===== config.mk =====
export PLATFORM = asap7
export DESIGN_NAME = cycle_counter
export DESIGN_NICKNAME = d
export VERILOG_FILES = /design/src/rtl/cycle_counter.sv
export SDC_FILE = /design/constraint.sdc
export NUM_CORES = 1
export LEC_CHECK = 0
export BUFFER_PORTS_ARGS = -buffer_cell BUFx4_ASAP7_75t_R
export CORE_UTILIZATION = 30
export CORNER = TC
export CTS_BUF_LIST = BUFx16f_ASAP7_75t_R
export CTS_CLUSTER_SIZE = 20
export DETAILED_ROUTE_END_ITERATION = 10
export PLACE_DENSITY = 0.49
export SETUP_SLACK_MARGIN = 40.0
export SYNTH_ARGS = -nofsm -noshare
export SYNTH_HDL_FRONTEND = slang
export SYNTH_SLANG_ARGS = --single-unit

===== constraint.sdc =====
# times in ps, capacitances in fF
create_clock -name clk -period 290 [get_ports clk]
set_input_delay 14.5 -clock clk [delete_from_list [all_inputs] [get_ports clk]]
set_output_delay 14.5 -clock clk [all_outputs]
set_load 1 [all_outputs]

===== src/rtl/cycle_counter.sv =====
// Run-length counter: one start launches limit+1 enabled counts (up or down),
// then a single-cycle done pulse. Outputs decode registered state only.
module cycle_counter #(
  parameter int WIDTH = 6
) (
  input  logic             clk,
  input  logic             clr,
  input  logic             start,
  input  logic             en,
  input  logic [WIDTH-1:0] limit,
  input  logic             down,
  output logic [WIDTH-1:0] out,
  output logic             busy,
  output logic             tc,
  output logic             done
);

  typedef enum logic [1:0] {IDLE, RUN, DONE} state_t;

  state_t           state_reg, state_next;
  logic [WIDTH-1:0] out_reg, out_next;
  logic [WIDTH-1:0] limit_reg, limit_next;
  logic             down_reg, down_next;
  logic [WIDTH-1:0] term;

  always_ff @(posedge clk) begin
    if (clr) begin
      state_reg <= IDLE;
      out_reg   <= '0;
      limit_reg <= '0;
      down_reg  <= 1'b0;
    end else begin
      state_reg <= state_next;
      out_reg   <= out_next;
      limit_reg <= limit_next;
      down_reg  <= down_next;
    end
  end

  // The terminal value is the last count of the run; reaching it with en
  // high ends the run, so the counter can never step past it or wrap.
  assign term = down_reg ? '0 : limit_reg;

  always_comb begin
    state_next = state_reg;
    out_next   = out_reg;
    limit_next = limit_reg;
    down_next  = down_reg;
    case (state_reg)
      IDLE, DONE: begin
        if (start) begin
          state_next = RUN;
          limit_next = limit;
          down_next  = down;
          out_next   = down ? limit : '0;
        end else begin
          state_next = IDLE;
        end
      end
      RUN: begin
        if (en) begin
          if (out_reg == term) begin
            state_next = DONE;
          end else if (down_reg) begin
            out_next = out_reg - WIDTH'(1);
          end else begin
            out_next = out_reg + WIDTH'(1);
          end
        end
      end
      default: state_next = IDLE;
    endcase
  end

  assign out  = out_reg;
  assign busy = (state_reg == RUN);
  assign tc   = (state_reg == RUN) && (out_reg == term);
  assign done = (state_reg == DONE);

endmodule


==> results.yml, run 1 <==
die:
  rows: 25
  start_util_pct: 31.1
  die_x_um: 8.95
  die_h_um: 8.95
  io_pins: 20
  fp.dieArea_um2: 80.2
  core_um2: 46.7
synthesis:
  synthFlopType: "DFFHQNx1"
  async_flop_share_pct: 0
  synth_cell_types: 30
  ys_warn_count: 1
  synth_fp_nets: 126
  netlist_instances: 114
  yosysSeqAreaShare_pct: 30.2
  synth_top_area_share_pct: 30.2
  ys_ff_latch: 15
  yosys.area.top_type: "DFFHQNx1"
  syn-cell-area_um2: 14.5
  synth.area.top_cells: "DFFHQNx1, OA211x2, NAND2x1"
  syn_avg_cell_area_um2: 0.127
placed_design:
  gp_congestion: 0.481
  io_buffers: 19
  dp_slack_ps: 9.57
  postPlaceCellArea_um2: 18.0
  hpwl_um: 244
timing:
  rsz0062_at_grt: "true"
  skew_ps: 1.29
  fin_crit_sh_pct: 94.5
  fmax_ghz: 3.65
  worst_pin_slew_ps: 88.5
  hold_ws_ps: 7.45
  fin_ws_ps: 15.9
  setup_viol: 0
  setup_tns_ps: 0
  post-route-min-period_ps: 274
  slew_headroom_pct: 72.3
  hold_violations: 0
  finalMaxSlewViolations: 0
cells_and_area:
  post-route-cell-area_um2: 19.6
  utilization_pct: 42.0
  final_common_cell: "BUFx4"
  seqCellArea_um2: 4.37
  mostFrequentLayoutCells: "BUFx4, NAND2x1, DFFHQNx1, OA211x2, BUFx3"
  synthToLayoutAreaGrowth_pct: 35.0
  multiInputGateArea_um2: 8.88
  nFillCells: 233
  antenna_cells: 0
  nets: 158
  drive_gt1_share_pct: 46.9
power_and_ir_drop:
  seqPwrFrac_pct: 29.1
  p_leak_nw: 17.7
  clock_power_share_pct: 36.6
  p_per_area_nw_per_um2: 14000
  power.internal_w: 0.000196
  switching_share_pct: 28.3
  p_comb_share_pct: 34.3
  p_switching_w: 0.0000773
  vdd_ir_drop_max_v: 0.00345
routing:
  ant_nets: 0
  drtIter0Drc: 20
  vias: 1167
  drt-pass1-iter-count: 2
  wl_um: 338
  wl_per_cell_um: 1.73
  drc: 0
  via_per_inst: 5.98
setup_path:
  cp_max_fo: 7
  worstPathArrival_ps: 297
  worst_ep_required_time_ps: 313
  end_kind: "flip-flop"
  reg2reg_slack_ps: 16
  worst_setup_path_start_kind: "flip-flop"
  crit_type: "flip-flop to flip-flop"
global_route:
  grt_pass1_wl_um: 532
  grt_pass1_vias: 1117
  grtUsageTotal_pct: 5.57
  grt.overflow.total: 0
  grt_max_degree: 16
clocking:
  cts_max_level: 1
  clockBufferDepth: 2
  cts_made_buffers: 3
  cts_tree: "done"
  clock_latency_ps: 36
  clkTransAtPathRegs_ps: 9
  root_buffer: "BUFx16f"
  clock_sinks: 15
min_path:
  worstHoldPathType: "primary input to flip-flop"
run:
  drv_cap: 0
status:
  status: "finished, final reports clean"
==> repair_timing <==
action,in CTS,in global routing
gates resized for setup,1,1
endpoints found under the hold margin,0,0
hold buffers,0,0
setup buffers,2,3
pin swaps,9,7
endpoints found under the setup margin,7,9
cloned,1,0
==> cells in the mapped netlist, drive strengths merged (3+ instances only) <==
cell,number
NAND2,16
INV,11
AND4,5
BUF,7
AND3,8
OA211,14
AO21,9
XOR2,4
XNOR2,4
DFFHQN,15
NOR2,3
==> power by group through the flow <==
stage          sequential [W]  combinational [W]  clock (W)
6_report            0.0000796          0.0000937   0.000100
5_1_grt             0.0000802          0.0000975   0.000104
3_3_place_gp        0.0000808          0.0000857          0
2_1_floorplan       0.0000788          0.0000687          0
4_1_cts             0.0000796          0.0000901   0.000101
3_5_place_dp        0.0000809          0.0000860          0
==> layout make-up <==
class / instances / area share [%]
repair buffers: 33 / 16.5
flip-flops and latches: 15 / 22.3
multi-input cells: 82 / 45.3
inverters: 11 / 3.20
clock buffers: 3 / 4.91
clock inverters: 1 / 0.223
well taps: 50 / 7.45
==> cell families after synthesis <==
| group | after synthesis | share of synthesized area (%) |
|---|---|---|
| AND/OR/NAND/NOR | 39 | 24.5 |
| AO/OA/AOI/OAI | 33 | 25.2 |
| buffers and inverters | 18 | 9.55 |
| flip-flops | 15 | 30.2 |
| XOR/XNOR | 8 | 9.15 |
| adder cells (fa/ha/maj) | 1 | 1.41 |
==> final timing paths <==
| check | to | startpoint | depth (start not counted) |
|---|---|---|---|
| max | out[4] | down_reg | 7 |
| min | state_reg[1] | en | 2 |
| max reg2reg | out[4] | down_reg | 7 |
| min reg2reg | limit_reg[2] | limit_reg[2] | 2 |
==> per-layer routing <==
layer	wire (um)	track usage, %
M7	0	0
M4	21	2.20
M3	159	10.3
M6	0	0
M5	18	2.69
M2	139	12.1
==> worst max-delay path: stages, from the launching register on <==
cell	delay (ps)
DFFHQNx1	50
BUFx6f	27
BUFx3	22
XOR2x2	25
OA211x2	36
AO32x2	54
NAND2x1	17
OA211x2	27
==> metrics by stage <==
stage	std cells	total power, W
3_3_place_gp	185	0.000166
5_1_grt	195	0.000281
2_1_floorplan	114	0.000147
3_5_place_dp	185	0.000167
4_1_cts	192	0.000271
6_report	195	0.000273
(Power assumes the default switching activity.)
==> inputs of run 2 (changes only) <==
ABC_CLOCK_PERIOD_IN_PS = 290   (was default)
PLACE_DENSITY = default   (was 0.49)
PLACE_DENSITY_LB_ADDON = 0.15   (was default)
==> results.yml, run 2 (synthesized netlist as in run 1, its figures left out) <==
status:
  status: "finished, final reports clean"
global_route:
  grt_max_degree: 16
  grt_pass1_wl_um: 523
  grt.overflow.total: 0
  grtUsageTotal_pct: 5.31
  grt_pass1_vias: 1105
die:
  rows: 25
  die_x_um: 8.95
  core_um2: 46.7
  fp.dieArea_um2: 80.2
  io_pins: 20
  start_util_pct: 31.1
  die_h_um: 8.95
setup_path:
  critPathTopFamily: "compound AO/OA/AOI/OAI gates"
  cp.depth: 7
  cp_max_fo: 6
  critPathSlowestCell: "DFFHQNx1"
  crit_type: "flip-flop to flip-flop"
  crit_chain: "BUFx6f, XOR2x1, OR2x2, AND4x2, AO32x2, NAND2x1, OA211x2"
  critPathBufInv: 1
  worst_ep_required_time_ps: 320
  worstPathArrival_ps: 304
  worst_setup_path_start_kind: "flip-flop"
  r2r_cells: 7
  slowest_delay_ps: 52
  end_kind: "flip-flop"
cells_and_area:
  nets: 158
  final_cells: 195
  post-route-cell-area_um2: 19.6
  nFillCells: 228
  synthToLayoutAreaGrowth_pct: 35.4
  utilization_pct: 42.1
  mostFrequentLayoutCells: "BUFx4, NAND2x1, DFFHQNx1, OA211x2, BUFx3"
  drive_gt1_share_pct: 46.9
  seqCellArea_um2: 4.37
  final_common_cell: "BUFx4"
  multiInputGateArea_um2: 8.88
  antenna_cells: 0
run:
  drv_cap: 0
clocking:
  clockBufferDepth: 2
  cts_tree: "done"
  clock_sinks: 15
  cts_made_buffers: 3
  root_buffer: "BUFx16f"
  cts_max_level: 1
  clkTransAtPathRegs_ps: 10
  clock_latency_ps: 36
routing:
  drt-pass1-iter-count: 3
  ant_nets: 0
  wl_um: 317
  drc: 0
  vias: 1119
  wl_per_cell_um: 1.63
  drtIter0Drc: 25
  via_per_inst: 5.74
placed_design:
  placed_cells: 184
  postPlaceCellArea_um2: 17.9
  hpwl_um: 235
  gp_congestion: 0.493
  io_buffers: 19
timing:
  finalMaxSlewViolations: 0
  hold_ws_ps: 9.38
  post-route-min-period_ps: 274
  fin_crit_sh_pct: 94.5
  setup_tns_ps: 0
  worst_pin_slew_ps: 86.5
  skew_ps: 1.50
  hold_violations: 0
  slew_headroom_pct: 73.0
  fmax_ghz: 3.65
  setup_viol: 0
  rsz0062_at_grt: "true"
min_path:
  worstHoldPathType: "primary input to flip-flop"
  holdPathStages: 2
power_and_ir_drop:
  p_per_area_nw_per_um2: 13800
  seqPwrFrac_pct: 29.2
  p_comb_share_pct: 34.3
  p_switching_w: 0.0000751
  clock_power_share_pct: 36.5
  switching_share_pct: 27.7
  p_leak_nw: 17.8
  power.internal_w: 0.000196
  vdd_ir_drop_max_v: 0.00536
## run 2: per-layer routing
layer | vias up | part of all wire (%) | wire, um | global-route usage, %
M7 | - | 0 | 0 | 0
M2 | 593 | 41 | 129 | 12.1
M4 | 14 | 7.6 | 24 | 1.63
M5 | 0 | 3.8 | 12 | 2.14
M3 | 56 | 48 | 151 | 10.0
M1 | 456 | - | - | -
M6 | 0 | 0 | 0 | 0
## run 2: what timing repair did
item	4_1_cts	5_1_grt
resized for setup	1	3
hold endpoints to repair	0	0
endpoints found under the setup margin	7	9
pin swaps	5	10
hold buffers	0	0
cloned	1	0
setup buffers	5	1
## run 2: path summary, 6_finish.rpt
| path | from | end | slack (ps) |
|---|---|---|---|
| worst max-delay path | down_reg | out[3] | 16 |
| worst min-delay path | en | state_reg[1] | 9 |
| worst max register to register | down_reg | out[3] | 16 |
| worst min register to register | limit_reg[2] | limit_reg[2] | 89 |
## run 2: cell type report
cell class | instances | area share [%]
Timing Repair Buffer | 33 | 16.8
Tap cell | 50 | 7.42
Multi-Input combinational cell | 82 | 45.2
Sequential cell | 15 | 22.3
Inverter | 11 | 3.19
Clock buffer | 3 | 4.90
Clock inverter | 1 | 0.223
## run 2: power by group through the flow
stage	sequential, W	combinational [W]	clock (W)
CTS	0.0000791	0.0000912	0.000100
global placement	0.0000804	0.0000854	0
floorplan	0.0000788	0.0000687	0
finish	0.0000790	0.0000930	0.0000990
global route	0.0000794	0.0000975	0.000102
detailed placement	0.0000803	0.0000855	0
## run 2: through the flow
stage | power (W) | worst slack [ps]
6_report | 0.000271 | 16.0
5_1_grt | 0.000279 | 10.6
4_1_cts | 0.000270 | 17.0
3_5_place_dp | 0.000166 | 9.68
3_3_place_gp | 0.000166 | 11.7
2_1_floorplan | 0.000147 | 10.7
==> inputs of run 3 (changes only) <==
ABC_AREA = 1   (was default)
==> results.yml, run 3 <==
status:
  status: "finished, final reports clean"
placed_design:
  postPlaceCellArea_um2: 22.1
  io_buffers: 19
  hpwl_um: 315
  gp_congestion: 0.516
  dp_slack_ps: 12.8
timing:
  fmax_ghz: 3.87
  skew_ps: 1.32
  setup_tns_ps: 0
  fin_crit_sh_pct: 89.0
  finalMaxSlewViolations: 0
  worst_pin_slew_ps: 107
  rsz0062_at_grt: "true"
  post-route-min-period_ps: 258
  hold_violations: 0
  fin_ws_ps: 31.8
  hold_ws_ps: 7.67
  setup_viol: 0
  slew_headroom_pct: 66.7
setup_path:
  critPathBufInv: 1
  crit_type: "flip-flop to flip-flop"
  reg2reg_slack_ps: 32
  crit_chain: "INVx4, NAND2x2, NAND2x1, NOR2x1, NAND3x2, NOR2x2, AOI21x1, NOR2x1, NOR2x1"
  worst_ep_required_time_ps: 313
  crit_top_cell: "NOR2x1"
  cp_max_fo: 6
  slowest_delay_ps: 66
  timing.rr.end: "out[2]"
  worstReg2RegStart: "out[2]"
  worstPathArrival_ps: 281
  worst_setup_path_start_kind: "flip-flop"
  r2r_cells: 9
  end_kind: "flip-flop"
  critPathTopFamily: "simple AND/OR/NAND/NOR gates"
  critPathSlowestCell: "DFFHQNx1"
power_and_ir_drop:
  p_leak_nw: 21.3
  p_per_area_nw_per_um2: 12500
  vdd_ir_drop_max_v: 0.00284
  power_w: 0.000299
min_path:
  min_to: "state_reg[1]"
  worstHoldPathType: "primary input to flip-flop"
  min_from: "en"
  holdPathStages: 2
cells_and_area:
  post-route-cell-area_um2: 24.0
  seqCellArea_um2: 4.39
  nets: 199
  nFillCells: 305
  drive_gt1_share_pct: 45.2
  antenna_cells: 0
  mostFrequentLayoutCells: "INVx1, OA21x2, BUFx4, NOR2x1, OAI21x1"
  final_common_cell: "INVx1"
  multiInputGateArea_um2: 12.5
  synthToLayoutAreaGrowth_pct: 28.6
die:
  rows: 28
  die_h_um: 9.88
  io_pins: 20
  start_util_pct: 31.5
  core_um2: 59.2
  die_x_um: 9.88
  fp.dieArea_um2: 97.6
routing:
  vias: 1345
  via_per_inst: 5.56
  m2_length_um: 155
  dr_wl_m4_um: 24
  wl_m3_um: 182
  wl_per_cell_um: 1.55
  top_layer: "M5"
  drtIter0Drc: 36
  wl_um: 376
  drt-pass1-iter-count: 2
  drc: 0
  ant_nets: 0
synthesis:
  ys_warn_count: 1
  synth_fp_nets: 164
  yosys.area.top_type: "DFFHQNx1"
  async_flop_share_pct: 0
  syn_avg_cell_area_um2: 0.123
  synthFlopType: "DFFHQNx1"
  synth_top_area_share_pct: 23.5
  synth.area.top_cells: "DFFHQNx1, OA21x2, OAI21x1"
  netlist_instances: 152
  synth_cell_types: 28
  syn-cell-area_um2: 18.6
  synth_commonest_cells: "INVx1, OA21x2, NOR2x1, DFFHQNx1, OAI21x1"
  yosysMostFrequentCell: "INVx1"
  ys_ff_latch: 15
  yosysSeqAreaShare_pct: 23.5
clocking:
  cts_tree: "done"
  root_buffer: "BUFx16f"
  clkTransAtPathRegs_ps: 9
  cts_max_level: 1
  clock_sinks: 15
  cts_made_buffers: 3
  clock_latency_ps: 36
  clockBufferDepth: 2
global_route:
  grt_max_degree: 13
  grt.overflow.total: 0
  grt_pass1_vias: 1325
  grtUsageTotal_pct: 5.05
  grt_pass1_wl_um: 630
run:
  drv_cap: 0
## run 3: changes by cell type in the layout (fill, tap and decap cells not counted), moves of 6 or more
| cell | change |
|---|---|
| XOR2x2 | +6 |
| OA21x2 | +16 |
| AOI21x1 | +8 |
| NAND2x1 | -9 |
| INVx1 | +12 |
| OAI21x1 | +13 |
| NOR2x1 | +13 |
| OA211x2 | -14 |
| AND3x1 | -6 |
## run 3: logic make-up after synthesis
group | share of synthesized area, %
fa+ha+maj | 1.10
compound gates | 31.0
flops | 23.5
xor+xnor | 10.5
buf+inv | 9.62
simple gates | 24.3
## run 3: how the worst max path moves through the flow
stage | start | endpoint | slack [ps] | cells after the start
final | out[2] | out[2] | 32 | 9
after floorplan | down_reg | out[1] | 22 | 8
after global placement | out[1] | out[4] | 11 | 8
after CTS | down_reg | tc | 32 | 6
after global routing | down_reg | out[5] | 24 | 9
after detailed placement | out[1] | out[4] | 13 | 8
## run 3: cell type report
type                    count  area share, %
inverters                  25           4.99
clock inverters             1          0.182
clock buffers               3           4.01
well taps                  56           6.81
repair buffers             33           13.4
flip-flops and latches     15           18.3
multi-input cells         109           52.3
## run 3: power by group
| part | total, W | switching (W) | leakage (nW) | internal, W |
|---|---|---|---|---|
| sequential | 0.0000779 | 0.00000688 | 3.43 | 0.0000710 |
| clock | 0.0000987 | 0.0000266 | 1.56 | 0.0000721 |
| combinational | 0.000123 | 0.0000648 | 16.3 | 0.0000577 |
| total | 0.000299 | 0.0000984 | 21.3 | 0.000201 |
## run 3: metal layers
metal / GRT usage (%) / up-vias
M5: 1.94 / 0
M4: 1.28 / 14
M3: 9.88 / 69
M2: 11.4 / 706
M1: - / 556
M7: 0 / -
M6: 0 / 0
## run 3: what timing repair did
action                                  CTS  global route
setup buffers                             5             3
gates resized for setup                   3             1
hold buffers                              1             0
pin swaps                                 4             4
hold endpoints to repair                  3             0
endpoints found under the setup margin    7             7
## run 3: per-stage QoR
stage	utilization, %	cells
floorplan	-	152
global placement	37.3	229
detailed placement	37.3	229
CTS	40.0	239
global route	40.5	242
finish	40.5	242
